--- config.mk ---
export PLATFORM = ihp-sg13g2
export DESIGN_NAME = aes_arbiter_flat
export DESIGN_NICKNAME = d
export VERILOG_FILES = /design/src/rtl/aes_pkg.sv /design/src/rtl/aes_arbiter_if.sv /design/src/rtl/aes_rr_grant.sv /design/src/rtl/aes_arbiter.sv /design/src/flat_wrapper.sv
export SDC_FILE = /design/constraint.sdc
export NUM_CORES = 1
export LEC_CHECK = 0
export BUFFER_PORTS_ARGS = -buffer_cell sg13g2_buf_4
export CORE_AREA = 17 17 338 341
export DETAILED_ROUTE_END_ITERATION = 6
export DIE_AREA = 0 0 355 358
export PLACE_DENSITY = 0.62
export SYNTH_ARGS = -nofsm -noshare
export SYNTH_HDL_FRONTEND = slang
export SYNTH_SLANG_ARGS = --single-unit
--- constraint.sdc ---
create_clock -name i_Clk -period 1.3 [get_ports i_Clk]
set_clock_uncertainty 0.1 [all_clocks]
set_input_delay 0.13 -clock i_Clk [delete_from_list [all_inputs] [get_ports i_Clk]]
set_output_delay 0.13 -clock i_Clk [all_outputs]
set_load 0.1 [all_outputs]
--- src/rtl/aes_pkg.sv ---
// aes_pkg: shared definitions for the two-port AES core arbiter.
// State encoding, block width and requester count.
package aes_pkg;

    localparam int AES_W = 128;
    localparam int N_REQ = 2;

    localparam logic [1:0] ST_IDLE  = 2'd0;
    localparam logic [1:0] ST_START = 2'd1;
    localparam logic [1:0] ST_WAIT  = 2'd2;
    localparam logic [1:0] ST_RESP  = 2'd3;

    typedef enum logic [1:0] {
        IDLE  = ST_IDLE,
        START = ST_START,
        WAIT  = ST_WAIT,
        RESP  = ST_RESP
    } state_t;

endpackage

--- src/rtl/aes_arbiter_if.sv ---
// aes_arbiter_if: requester handshakes and AES core hookup.
// slave = arbiter side, master = requesters plus core side.
interface aes_arbiter_if
    import aes_pkg::*;
#(
    parameter int DATA_W = AES_W
);
    logic              i_Req0;
    logic              i_Req1;
    logic              i_Dec0;
    logic              i_Dec1;
    logic [DATA_W-1:0] i_Text0;
    logic [DATA_W-1:0] i_Text1;
    logic [DATA_W-1:0] i_Key0;
    logic [DATA_W-1:0] i_Key1;
    logic              o_Ack0;
    logic              o_Ack1;
    logic              o_Vld0;
    logic              o_Vld1;
    logic              i_Rdy0;
    logic              i_Rdy1;
    logic [DATA_W-1:0] o_Data;
    logic              o_Err;
    logic              o_Busy;
    logic              o_fStart;
    logic              o_fDec;
    logic [DATA_W-1:0] o_Text;
    logic [DATA_W-1:0] o_Key;
    logic [DATA_W-1:0] i_Data;
    logic              i_fDone;

    modport slave (
        input  i_Req0, i_Req1, i_Dec0, i_Dec1,
        input  i_Text0, i_Text1, i_Key0, i_Key1,
        input  i_Rdy0, i_Rdy1, i_Data, i_fDone,
        output o_Ack0, o_Ack1, o_Vld0, o_Vld1,
        output o_Data, o_Err, o_Busy,
        output o_fStart, o_fDec, o_Text, o_Key
    );

    modport master (
        output i_Req0, i_Req1, i_Dec0, i_Dec1,
        output i_Text0, i_Text1, i_Key0, i_Key1,
        output i_Rdy0, i_Rdy1, i_Data, i_fDone,
        input  o_Ack0, o_Ack1, o_Vld0, o_Vld1,
        input  o_Data, o_Err, o_Busy,
        input  o_fStart, o_fDec, o_Text, o_Key
    );

endinterface

--- src/rtl/aes_rr_grant.sv ---
// aes_rr_grant: 2-way round-robin pick.
// A lone request always wins; on a tie the pointer's port wins.
module aes_rr_grant
    import aes_pkg::*;
(
    input  logic [N_REQ-1:0] req,
    input  logic             ptr,
    input  logic             en,
    output logic [N_REQ-1:0] gnt,
    output logic             ptr_nxt
);

    // one-hot grant, pointer moves to the other port after a grant
    always_comb begin
        gnt     = '0;
        ptr_nxt = ptr;
        if (en) begin
            unique case (req)
                2'b01:   gnt = 2'b01;
                2'b10:   gnt = 2'b10;
                2'b11:   gnt = ptr ? 2'b10 : 2'b01;
                default: gnt = 2'b00;
            endcase
        end
        if (gnt[0]) begin
            ptr_nxt = 1'b1;
        end else if (gnt[1]) begin
            ptr_nxt = 1'b0;
        end
    end

endmodule

--- src/rtl/aes_arbiter.sv ---
// aes_arbiter: shares one AES-128 core between two requesters.
// Optional WAIT watchdog is enabled by defining AES_ARB_TIMEOUT_EN.
module aes_arbiter
    import aes_pkg::*;
#(
    parameter int DATA_W  = 128,
    parameter int TIMEOUT = 31
) (
    input logic          i_Clk,
    input logic          i_Rst,
    aes_arbiter_if.slave bus
);

    if (DATA_W != AES_W) begin : g_bad_width
        $error("aes_arbiter: DATA_W must be 128");
    end
    if (TIMEOUT < 2) begin : g_bad_timeout
        $error("aes_arbiter: TIMEOUT must be at least 2");
    end

    state_t            state;
    state_t            state_nxt;
    logic              ptr;
    logic              ptr_nxt;
    logic              owner;
    logic              dec_q;
    logic [DATA_W-1:0] text_q;
    logic [DATA_W-1:0] key_q;
    logic [DATA_W-1:0] res_q;
    logic              err_q;
    logic [N_REQ-1:0]  req;
    logic [N_REQ-1:0]  gnt;
    logic              grant_en;
    logic              tmo;

    assign req      = {bus.i_Req1, bus.i_Req0};
    assign grant_en = (state == IDLE) && i_Rst;

    aes_rr_grant u_grant (
        .req     (req),
        .ptr     (ptr),
        .en      (grant_en),
        .gnt     (gnt),
        .ptr_nxt (ptr_nxt)
    );

`ifdef AES_ARB_TIMEOUT_EN
    localparam int CNT_W = $clog2(TIMEOUT + 1);
    logic [CNT_W-1:0] cnt;

    // count WAIT cycles; zero whenever outside WAIT
    always_ff @(posedge i_Clk or negedge i_Rst) begin
        if (!i_Rst) begin
            cnt <= '0;
        end else if (state != WAIT) begin
            cnt <= '0;
        end else begin
            cnt <= cnt + 1'b1;
        end
    end

    assign tmo = (state == WAIT) && (cnt == CNT_W'(TIMEOUT - 1));
`else
    assign tmo = 1'b0;
`endif

    // state register
    always_ff @(posedge i_Clk or negedge i_Rst) begin
        if (!i_Rst) begin
            state <= IDLE;
        end else begin
            state <= state_nxt;
        end
    end

    // next state and handshake outputs
    always_comb begin
        state_nxt    = state;
        bus.o_Ack0   = gnt[0];
        bus.o_Ack1   = gnt[1];
        bus.o_Vld0   = 1'b0;
        bus.o_Vld1   = 1'b0;
        bus.o_Err    = 1'b0;
        bus.o_Busy   = (state != IDLE);
        bus.o_fStart = 1'b0;
        unique case (state)
            IDLE: begin
                if (|gnt) state_nxt = START;
            end
            START: begin
                bus.o_fStart = 1'b1;
                state_nxt    = WAIT;
            end
            WAIT: begin
                if (bus.i_fDone || tmo) state_nxt = RESP;
            end
            RESP: begin
                bus.o_Vld0 = !owner;
                bus.o_Vld1 = owner;
                bus.o_Err  = err_q;
                if (owner ? bus.i_Rdy1 : bus.i_Rdy0) state_nxt = IDLE;
            end
            default: state_nxt = IDLE;
        endcase
    end

    // capture request on grant, result on done or timeout
    always_ff @(posedge i_Clk or negedge i_Rst) begin
        if (!i_Rst) begin
            ptr    <= 1'b0;
            owner  <= 1'b0;
            dec_q  <= 1'b0;
            text_q <= '0;
            key_q  <= '0;
            res_q  <= '0;
            err_q  <= 1'b0;
        end else begin
            ptr <= ptr_nxt;
            if (state == IDLE && |gnt) begin
                owner  <= gnt[1];
                dec_q  <= gnt[1] ? bus.i_Dec1  : bus.i_Dec0;
                text_q <= gnt[1] ? bus.i_Text1 : bus.i_Text0;
                key_q  <= gnt[1] ? bus.i_Key1  : bus.i_Key0;
            end
            if (state == WAIT) begin
                if (bus.i_fDone) begin
                    res_q <= bus.i_Data;
                    err_q <= 1'b0;
                end else if (tmo) begin
                    res_q <= '0;
                    err_q <= 1'b1;
                end
            end
        end
    end

    assign bus.o_Data = res_q;
    assign bus.o_Text = text_q;
    assign bus.o_Key  = key_q;
    assign bus.o_fDec = dec_q;

endmodule

--- src/flat_wrapper.sv ---
// flat-port wrapper written by rule: the top's interface ports become plain ports
module aes_arbiter_flat import aes_pkg::*;
#(
    parameter int DATA_W  = 128,
    parameter int TIMEOUT = 31
)
  (i_Clk, i_Rst, bus_i_Req0, bus_i_Req1, bus_i_Dec0, bus_i_Dec1, bus_i_Text0, bus_i_Text1, bus_i_Key0, bus_i_Key1, bus_i_Rdy0, bus_i_Rdy1, bus_i_Data, bus_i_fDone, bus_o_Ack0, bus_o_Ack1, bus_o_Vld0, bus_o_Vld1, bus_o_Data, bus_o_Err, bus_o_Busy, bus_o_fStart, bus_o_fDec, bus_o_Text, bus_o_Key);
  aes_arbiter_if #(.DATA_W(DATA_W)) bus_i ();
  input logic i_Clk;
  input logic i_Rst;
  input wire logic [$bits(bus_i.i_Req0)-1:0] bus_i_Req0;
  input wire logic [$bits(bus_i.i_Req1)-1:0] bus_i_Req1;
  input wire logic [$bits(bus_i.i_Dec0)-1:0] bus_i_Dec0;
  input wire logic [$bits(bus_i.i_Dec1)-1:0] bus_i_Dec1;
  input wire logic [$bits(bus_i.i_Text0)-1:0] bus_i_Text0;
  input wire logic [$bits(bus_i.i_Text1)-1:0] bus_i_Text1;
  input wire logic [$bits(bus_i.i_Key0)-1:0] bus_i_Key0;
  input wire logic [$bits(bus_i.i_Key1)-1:0] bus_i_Key1;
  input wire logic [$bits(bus_i.i_Rdy0)-1:0] bus_i_Rdy0;
  input wire logic [$bits(bus_i.i_Rdy1)-1:0] bus_i_Rdy1;
  input wire logic [$bits(bus_i.i_Data)-1:0] bus_i_Data;
  input wire logic [$bits(bus_i.i_fDone)-1:0] bus_i_fDone;
  output wire logic [$bits(bus_i.o_Ack0)-1:0] bus_o_Ack0;
  output wire logic [$bits(bus_i.o_Ack1)-1:0] bus_o_Ack1;
  output wire logic [$bits(bus_i.o_Vld0)-1:0] bus_o_Vld0;
  output wire logic [$bits(bus_i.o_Vld1)-1:0] bus_o_Vld1;
  output wire logic [$bits(bus_i.o_Data)-1:0] bus_o_Data;
  output wire logic [$bits(bus_i.o_Err)-1:0] bus_o_Err;
  output wire logic [$bits(bus_i.o_Busy)-1:0] bus_o_Busy;
  output wire logic [$bits(bus_i.o_fStart)-1:0] bus_o_fStart;
  output wire logic [$bits(bus_i.o_fDec)-1:0] bus_o_fDec;
  output wire logic [$bits(bus_i.o_Text)-1:0] bus_o_Text;
  output wire logic [$bits(bus_i.o_Key)-1:0] bus_o_Key;
  assign bus_i.i_Req0 = bus_i_Req0;
  assign bus_i.i_Req1 = bus_i_Req1;
  assign bus_i.i_Dec0 = bus_i_Dec0;
  assign bus_i.i_Dec1 = bus_i_Dec1;
  assign bus_i.i_Text0 = bus_i_Text0;
  assign bus_i.i_Text1 = bus_i_Text1;
  assign bus_i.i_Key0 = bus_i_Key0;
  assign bus_i.i_Key1 = bus_i_Key1;
  assign bus_i.i_Rdy0 = bus_i_Rdy0;
  assign bus_i.i_Rdy1 = bus_i_Rdy1;
  assign bus_i.i_Data = bus_i_Data;
  assign bus_i.i_fDone = bus_i_fDone;
  assign bus_o_Ack0 = bus_i.o_Ack0;
  assign bus_o_Ack1 = bus_i.o_Ack1;
  assign bus_o_Vld0 = bus_i.o_Vld0;
  assign bus_o_Vld1 = bus_i.o_Vld1;
  assign bus_o_Data = bus_i.o_Data;
  assign bus_o_Err = bus_i.o_Err;
  assign bus_o_Busy = bus_i.o_Busy;
  assign bus_o_fStart = bus_i.o_fStart;
  assign bus_o_fDec = bus_i.o_fDec;
  assign bus_o_Text = bus_i.o_Text;
  assign bus_o_Key = bus_i.o_Key;
  aes_arbiter #(.DATA_W(DATA_W), .TIMEOUT(TIMEOUT)) u_core (.i_Clk(i_Clk), .i_Rst(i_Rst), .bus(bus_i));
endmodule
# Word-level counts from Yosys, hierarchy flattened
# Cells that the tools add are included.
[word_totals]
register_bits = 390
in_bits = 649
out_inout_bits = 392
[classes]
n_eq_ne = 9
n_mux = 19
n_reduce_logical = 9
[ops]
columns = ["op", "count"]
rows = [
  ["2-to-1 mux 128 bit", 3],
  ["2-to-1 mux 2 bit", 5],
  ["2-to-1 mux 1 bit", 9],
  ["== test 2 bit, second input constant", 4],
  ["one-hot mux 2 bit (4 select lines)", 1],
  ["one-hot mux 2 bit (3 select lines)", 1],
  ["== test 2 x 1 -> 1 bit, second input constant", 2],
  ["inequality test 2 bit, second input constant", 2],
  ["nonzero test 2 bit", 2],
  ["AND reduction 3 bit", 1],
  ["logical AND 1 bit", 2],
  ["logical NOT 2 bit", 1],
  ["inequality test 2 x 1 -> 1 bit, second input constant", 1],
  ["AND reduction 2 bit", 1],
  ["OR reduction 2 bit", 1],
  ["logical NOT 1 bit", 1],
]

# Depth between registers and ports, before layout
# Gate-level depths: netlist of run 1.
[logic_depth]
word_depth = 6
mapped_depth = 8

# Hierarchy
# From an unflattened synthesis of run 1, not the netlist that was laid out.
[unflattened]
hier_cells = 1134
area_unflattened_um2 = 33310.5
[modules_own_cells]
columns = ["module", "instances", "cells_each", "area_per_inst_um2", "seq_area_each_um2"]
rows = [
  ["aes_arbiter", 1, 1127, 33254.3, 19056.6],
  ["aes_rr_grant", 1, 7, 56.2, 0.0],
]

# Worst setup path before layout of run 1
# Ideal clock, no wire load.
[synth_timing]
path_type = "reg-to-reg"
start = "reg u_core.state[0]"
end = "reg u_core.owner"
arrival_ps = 1211
path_slack_ps = -133
path_stages_with_launch = 9
path_buffers = 4
period_less_slack_ps = 1433
cell_sequence = "dfrbpq_1 > buf_4 > nor2_2 > nand4_1 > buf_4 > buf_8 > buf_8 > inv_1 > a21o_1"
[synth_between]
elab_chain_len = 5
[synth_rtl]
columns = ["item", "line", "rtl"]
rows = [
  ["start, declared", "aes_arbiter.sv:21", "state_t state;"],
  ["start signal, assigned", "aes_arbiter.sv:72", "state <= state_nxt;"],
  ["logical NOT 2 bit *", "aes_arbiter.sv:37", "assign grant_en = (state == IDLE) && i_Rst;"],
  ["logical AND 1 bit *", "aes_arbiter.sv:37", ""],
  ["2-to-1 mux 2 bit *", "aes_rr_grant.sv:17", "if (en) begin"],
  ["via bus_o_Ack1", "flat_wrapper.sv:24", "output wire logic [$bits(bus_i.o_Ack1)-1:0] bus_o_Ack1;"],
  ["OR reduction 2 bit", "aes_arbiter.sv:119", "if (state == IDLE && |gnt) begin"],
  ["logical AND 1 bit", "aes_arbiter.sv:119", ""],
  ["end signal, assigned", "aes_arbiter.sv:120", "owner <= gnt[1];"],
  ["end, declared", "aes_arbiter.sv:25", "logic owner;"],
]
# The timed path passes the listed nets; every way through them passes the cells marked *.
# A chain may end at the register's enable or synchronous reset.

# Worst setup path in the final report of run 1
[layout_timing]
start = "reg u_core.ptr"
end = "reg u_core.text_q[116] (netlist: u_core.bus.o_Text[116])"
[layout_between]
elab_chain_len = 5
elab_cells_between_ends = 6
[layout_rtl]
columns = ["item", "line", "rtl"]
rows = [
  ["start, declared", "aes_arbiter.sv:23", "logic ptr;"],
  ["start signal, assigned", "aes_arbiter.sv:118", "ptr <= ptr_nxt;"],
  ["2-to-1 mux 2 bit *", "aes_rr_grant.sv:21", "2'b11: gnt = ptr ? 2'b10 : 2'b01;"],
  ["one-hot mux 2 bit (3 select lines) *", "aes_rr_grant.sv:18", "unique case (req)"],
  ["2-to-1 mux 2 bit *", "aes_rr_grant.sv:17", ""],
  ["OR reduction 2 bit", "aes_arbiter.sv:119", ""],
  ["logical AND 1 bit", "aes_arbiter.sv:119", ""],
  ["end signal, assigned", "aes_arbiter.sv:122", "text_q <= gnt[1] ? bus.i_Text1 : bus.i_Text0;"],
  ["end, declared", "aes_arbiter.sv:27", "logic [DATA_W-1:0] text_q;"],
]
# Mark *: on every way between the ends. The rest lies on a longest branch, timed or not.

==> results of run 1 <==
flip-flops by register name (all words and copies together) (netlist names):
name	flops
u_core.bus.o_Data	128
u_core.bus.o_Key	128
u_core.bus.o_Text	128
u_core.state	2
u_core.bus.o_fDec	1
u_core.owner	1
u_core.ptr	1
synth_stat cells:
cell type  count
mux2_1       643
nor2_2         1
a21oi_1        1
nor2b_1        1
nand3_1        1
buf_16        20
inv_1          4
tielo          1
buf_1          1
a21o_1         1
nand4_1        1
nand2b_1       2
buf_2         17
dfrbpq_1     389
buf_4         29
and2_1         3
o21ai_1        4
nor2_1         3
buf_8          8
nand2_1        3
placed cells by master (no fill, tap or decap):
cell type / synthesis / final
nand2b_1: 2 / 2
o21ai_1: 4 / 4
nand4_1: 1 / 1
nor2_2: 1 / 3
mux2_1: 643 / 593
nand2_1: 3 / 3
buf_8: 8 / 60
dfrbpq_2: 0 / 1
inv_1: 4 / 1
nand3_1: 1 / 1
a21oi_1: 1 / 1
inv_4: 0 / 3
and2_1: 3 / 3
nor2b_1: 1 / 1
buf_2: 17 / 31
tielo: 1 / 1
buf_4: 29 / 1049
mux2_2: 0 / 50
nor2_1: 3 / 1
a21o_1: 1 / 1
dlygate4sd3_1: 0 / 259
buf_16: 20 / 101
buf_1: 1 / 106
dfrbpq_1: 389 / 388
power groups by stage:
stage	combinational (mW)	sequential, mW	clock [mW]
after floorplan	6.16	46.3	0
after global routing	40.3	27.5	11.5
after CTS	39.3	27.0	11.1
final	39.3	27.0	11.1
after detailed placement	38.2	27.0	0
after global placement	38.3	26.9	0
cells by family after synthesis:
group / Yosys count
compound gates: 6
buf+inv: 79
other cells: 1
flops: 389
simple gates: 15
mux: 643
per-stage QoR:
stage | hold WS (ns) | util, % | instances
after floorplan | 0.127 | - | 1133
after global placement | 0.211 | 47.3 | 2316
after detailed placement | 0.212 | 47.3 | 2317
after CTS | 0.000254 | 55.5 | 2653
after global routing | 0.00104 | 55.9 | 2664
final | 0.0414 | 55.9 | 2664
worst min-delay path, stage by stage:
cell and delay [ns]:
buf_4 0.07, mux2_1 0.09, mux2_1 0.08
cell type report:
cell class | instances | area [um2] | area share, %
Sequential cell | 389 | 19100 | 33.1
Clock buffer | 66 | 2970 | 5.16
Tie cell | 1 | 7.26 | 0.0126
Multi-Input combinational cell | 664 | 12000 | 20.8
Inverter | 4 | 38.1 | 0.0662
Timing Repair Buffer | 1540 | 23500 | 40.9
layer usage:
layer / wire length [um] / track usage (%) / vias to the layer above
Metal5: 95 / 0.0240 / -
Metal2: 55900 / 26.1 / 7427
Metal1: - / - / 7494
Metal3: 68800 / 24.1 / 248
Metal4: 3290 / 0.486 / 6
timing repair:
action / in CTS / in global routing
hold buffers: 259 / 0
pin swaps: 3 / 0
gates resized for setup: 116 / 50
cloned: 0 / 0
setup buffers: 11 / 13
hold endpoints to repair: 201 / 0
setup endpoints to repair: 225 / 284
path summary, 6_finish.rpt:
path	startpoint	to	slack, ns
hold reg to reg	u_core.bus.o_Key[55]$_DFFE_PN0P_	u_core.bus.o_Key[55]$_DFFE_PN0P_	0.22
setup reg to reg	u_core.ptr$_DFFE_PN0P_	u_core.bus.o_Text[116]$_DFFE_PN0P_	-0.07
max in group asynchronous	i_Rst	u_core.bus.o_Text[83]$_DFFE_PN0P_	0.24
min in group asynchronous	i_Rst	u_core.bus.o_Key[42]$_DFFE_PN0P_	0.20
hold / removal	bus_i_Text0[119]	u_core.bus.o_Text[119]$_DFFE_PN0P_	0.04
setup / recovery	u_core.ptr$_DFFE_PN0P_	u_core.bus.o_Text[116]$_DFFE_PN0P_	-0.07
==> results by group, run 1 <==
Timing
  – Worst setup margin: -0.0698 ns
  – Fmax: around 0.73 GHz
  – Fin. max-slew vios: 0
  – Setup Total Neg Slack: -1.94 ns
  – Rel. slew slack: about nine tenths
  – Max-fanout violation count: 0
  – Worst Tran Pin Value: 0.259 ns
  – Final period util: 105%
  – Count of final setup violators: 92
  – Hold Violations, Final: 0
  – Tmin final: roughly 1.4 ns
  – Unrepaired setup endpoints after global routing: true

Cells and area
  – Share of layout cells above drive strength 1: between 40% and 50%
  – Filler Cells Inserted: about 5000
  – Final-stage net count: approximately 3300
  – Antenna diodes: 0
  – Final instance area: 0.0576 mm2
  – Layout area overhead: 76.5%

Clocking
  – Root Buffer: buf_16
  – Worst skew pair latency: a little under 0.3 ns
  – Clk pin slew, worst setup/hold paths: ~0.020 ns
  – Htree depth: 3
  – CTS tree: built
  – Sink Count: just under 400
  – Num CTS Buffers: 58
  – Clk buf depth: 3

Yosys
  – Synth top area cells: dfrbpq_1, mux2_1, buf_16
  – Synth cell types: 20
  – Net count after synthesis: between 1500 and 2000
  – Mux cell area share after synthesis: between 30 and 40%
  – Synth area leader: dfrbpq_1
  – Seq cells post-synth: slightly below 400
  – Post-synthesis compound-gate area fraction: less than 1%
  – Synth Instances: roughly 1100
  – Post-synthesis simple-gate area fraction: 0.395%
  – Top-area cell type share of the netlist area: between 50 and 60%
  – Yosys Warn Count: 1
  – Largest family of logic cells by synthesized area: multiplexers
  – Mapped Area: around 0.033 mm2
  – Mapped Avg Cell Area: 28.8 um2
  – Post-synthesis sequential area ratio: between 50% and 60%
  – XOR/XNOR Fraction of Synth Area: 0%

Routing
  – Vias/cell: around 5.7
  – Vias: 15200
  – Initial DRT Pass Iterations: 4
  – Initial drt markers: approximately 650
  – DRC: 0
  – Final WL: 128000 um
  – Detail Route Antenna Nets: 0
  – DR WL/cell: just under 50 um

Worst setup path
  – Worst Setup Path Type: reg -> reg
  – Worst R2R Path Depth: 9
  – Worst setup EP type: flip-flop
  – CP top delay family: buffers and inverters
  – CP Data Required Time: 1.37 ns
  – Stages on worst setup path: 9
  – Max incr delay on CP: 0.17 ns
  – Sequence of cells on the critical path: nand2b_1, nand4_1, buf_4, buf_16, buf_1, buf_8, buf_16, mux2_1, mux2_1
  – Buf+Inv Stages, Crit Path: 5
  – WP data arrival: approximately 1.4 ns
  – Critical path fanouts, max: 8
  – Critical Path Source Type: flip-flop
  – Slowest cell on crit path: dfrbpq_1

Power
  – PwrDens: 1350 mW/mm2
  – Int Pwr: around 44 mW
  – Design Power: about 77 mW
  – Switching Fraction: 42.6%
  – Leakage: approximately 3600 nW
  – Worst VDD drop: about 15 mV
  – Flop pwr share: around a third
  – Power share of the clock group: 14.3%
  – Sw Pwr: about 33 mW
  – Logic pwr share: between 50% and 60%

Global routing
  – Gr usage total: 12.6%
  – Largest net degree at the start of global routing: 9
  – First-pass GRT wire length: approximately 170000 um
  – Total gr overflow: 0
  – Initial antenna violation count: 1
  – Vias in the first global route: approximately 17000

Floorplan
  – Core area: between 0.1 and 0.15 mm2
  – Full die area: between 0.1 and 0.15 mm2
  – I/O pin cnt: 1041
  – FP Rows: 85
  – DIE WIDTH: approximately 360 um
  – Die Span Y: 358 um
  – Initial core utilization: a little under a third
  – Well tap count: 0

Placed design
  – Placer congestion estimate: 0.680
  – Placed Area: just under 0.05 mm2
  – DP Wirelength: ~110000 um
  – Setup WS pre-CTS: -0.372 ns
  – I/O Buffers: 1039

Flow run
  – Max-cap violations: 0

Status
  – Status: finished with violations
  – Failing checks: negative setup slack

Min path
  – Hold Path Depth: 3
  – Hold WC Path Type: in -> reg
(Power assumes the default switching activity.)
==> run 2: changes to the inputs <==
- CTS_BUF_LIST: unset -> sg13g2_buf_8
==> run 2 against run 1 <==
The flow still finishes with violations (negative setup slack). Final cell count increased by 9.4%. Wire length is 9.2% higher. Combinational power increased by 3%. Hold slack worse by 0.0088 ns. Sequential share of layout area shrank 1.7 points. Fmax down 1.3%. Die area stayed put. First-iteration DRC count grew 68%. Clock power decreased by 37%. Via count is 11% higher. Final area grew 5.4%. Critical endpoint is now u_core.bus.o_Text[48]$_DFFE_PN0P_.
==> results by group, run 2 (synthesis results as in run 1) <==
Status
  – Status: finished with violations
  – Failing checks: negative setup slack

Cells and area
  – Final-stage net count: between 3000 and 4000
  – FF/Latch Area: approximately 0.019 mm2
  – Layout area overhead: 85.9%
  – Most frequent cells in the layout: buf_4, mux2_1, dlygate4sd3_1
  – Most common cell after layout, fill and taps aside: buf_4
  – Share of layout cells above drive strength 1: ~44%
  – Area of the multi-input gates: approximately 0.012 mm2
  – Antenna diodes: 0
  – Filler Cells Inserted: between 4000 and 5000

Worst setup path
  – Stages on worst setup path: 8
  – Critical path fanouts, max: 8
  – CP top delay family: buffers and inverters
  – Buf+Inv Stages, Crit Path: 4
  – Critical Path Most Common Cell: buf_16
  – Worst setup EP type: flip-flop
  – WP data arrival: 1.50 ns
  – Slowest cell on crit path: dfrbpq_1
  – Worst R2R Path Depth: 8
  – Max incr delay on CP: ~0.18 ns
  – Sequence of cells on the critical path: nand2b_1, nand4_1, buf_4, buf_16, buf_16, buf_16, mux2_2, mux2_1
  – Worst Setup Path Type: reg -> reg
  – CP Data Required Time: ~1.4 ns
  – Critical Path Source Type: flip-flop

Clocking
  – Worst skew pair latency: ~0.33 ns
  – Num CTS Buffers: a little under 60
  – Clk pin slew, worst setup/hold paths: around 0.04 ns
  – Sink Count: a little under 400
  – Clk buf depth: 3
  – Htree depth: 3
  – Root Buffer: buf_8
  – CTS tree: built

Routing
  – Detail Route Antenna Nets: 0
  – Final WL: 140000 um
  – Initial DRT Pass Iterations: 5
  – DRC: 0
  – DR WL/cell: approximately 48 um
  – Initial drt markers: around 1100
  – Vias/cell: about 5.8
  – Vias: around 17000

Floorplan
  – Initial core utilization: 31.7%
  – Core area: 0.103 mm2
  – Full die area: approximately 0.13 mm2
  – Die Span Y: around 360 um
  – FP Rows: 85
  – I/O pin cnt: approximately 1000
  – Well tap count: 0
  – DIE WIDTH: approximately 360 um

Timing
  – Unrepaired setup endpoints after global routing: true
  – Fmax: slightly above 0.7 GHz
  – Hold Violations, Final: 0
  – Worst Tran Pin Value: between 0.2 and 0.3 ns
  – Tmin final: around 1.4 ns
  – Setup Total Neg Slack: -6.99 ns
  – Rel. slew slack: about 90%
  – Final period util: 107%
  – Fin. max-slew vios: 0
  – Worst setup margin: -0.0879 ns
  – Count of final setup violators: 232
  – Max-fanout violation count: 0

Flow run
  – Max-cap violations: 0

Global routing
  – Initial antenna violation count: 2
  – Largest net degree at the start of global routing: 9
  – Total gr overflow: 0
  – First-pass GRT wire length: 178000 um
  – Gr usage total: about an eighth
  – Vias in the first global route: about 18000

Placed design
  – DP Wirelength: between 100000 and 150000 um
  – Setup WS pre-CTS: -0.372 ns
  – Placer congestion estimate: approximately 0.68
  – I/O Buffers: 1039

Min path
  – Hold Path Depth: 3
  – Hold WC Path Type: in -> reg

Power
  – Worst VDD drop: 26.8 mV
  – Leakage: around 3500 nW
  – PwrDens: roughly 1200 mW/mm2
run 2: cell count changes in the layout (fill, tap and decap cells not counted), sizes merged:
| cell | before | now |
|---|---|---|
| dlygate4sd3 | 259 | 489 |
| buf | 1347 | 1363 |
| inv | 4 | 8 |
run 2: tightest hold or removal path, cell delays in order:
cell and delay [ns]:
buf_4 0.07, mux2_1 0.11, mux2_1 0.09
run 2: worst paths after layout:
check	slack [ns]	start	end
max in group asynchronous	0.25	i_Rst	u_core.bus.o_Data[25]$_DFFE_PN0P_
min in group asynchronous	0.16	i_Rst	u_core.bus.o_Key[46]$_DFFE_PN0P_
min	0.03	bus_i_Key0[92]	u_core.bus.o_Key[92]$_DFFE_PN0P_
min reg2reg	0.22	u_core.bus.o_Key[55]$_DFFE_PN0P_	u_core.bus.o_Key[55]$_DFFE_PN0P_
max reg2reg	-0.09	u_core.ptr$_DFFE_PN0P_	u_core.bus.o_Text[48]$_DFFE_PN0P_
max	-0.09	u_core.ptr$_DFFE_PN0P_	u_core.bus.o_Text[48]$_DFFE_PN0P_
run 2: final cells by class:
| class | instances | share of cell area, % |
|---|---|---|
| Clock buffer | 67 | 2.61 |
| Clock inverter | 4 | 0.0389 |
| Inverter | 4 | 0.0628 |
| Multi-Input combinational cell | 664 | 19.7 |
| Sequential cell | 389 | 31.4 |
| Tie cell | 1 | 0.0120 |
| Timing Repair Buffer | 1785 | 46.2 |
run 2: routing by layer:
metal	GRT usage, %	up-vias	routed length [um]
Metal1	-	7995	-
Metal2	27.7	8385	63500
Metal3	24.6	425	71600
Metal4	0.777	6	4820
Metal5	0	-	46
run 2: metrics by stage:
step	util, %	total power [mW]	hold slack, ns	std cells	area (um2)
final	58.9	74.6	0.0325	2914	60700
after global routing	58.9	76.3	-0.0110	2914	60700
after CTS	56.9	73.5	0.000102	2864	58600
after detailed placement	47.3	65.3	0.212	2317	48700
after global placement	47.3	65.2	0.211	2316	48700
after floorplan	-	52.5	0.127	1133	32600
run 2: what timing repair did:
item / CTS / global route
pin swaps: 3 / 1
setup buffers: 8 / 29
resized for setup: 81 / 132
hold endpoints to repair: 304 / 16
hold buffers: 468 / 21
setup endpoints to repair: 228 / 286
run 2: report_power, final:
part / switching, mW / internal (mW) / total, mW
logic: 27.1 / 13.4 / 40.5
clock network: 3.20 / 3.80 / 7.00
registers: 2.72 / 24.4 / 27.1
total: 33.0 / 41.6 / 74.6
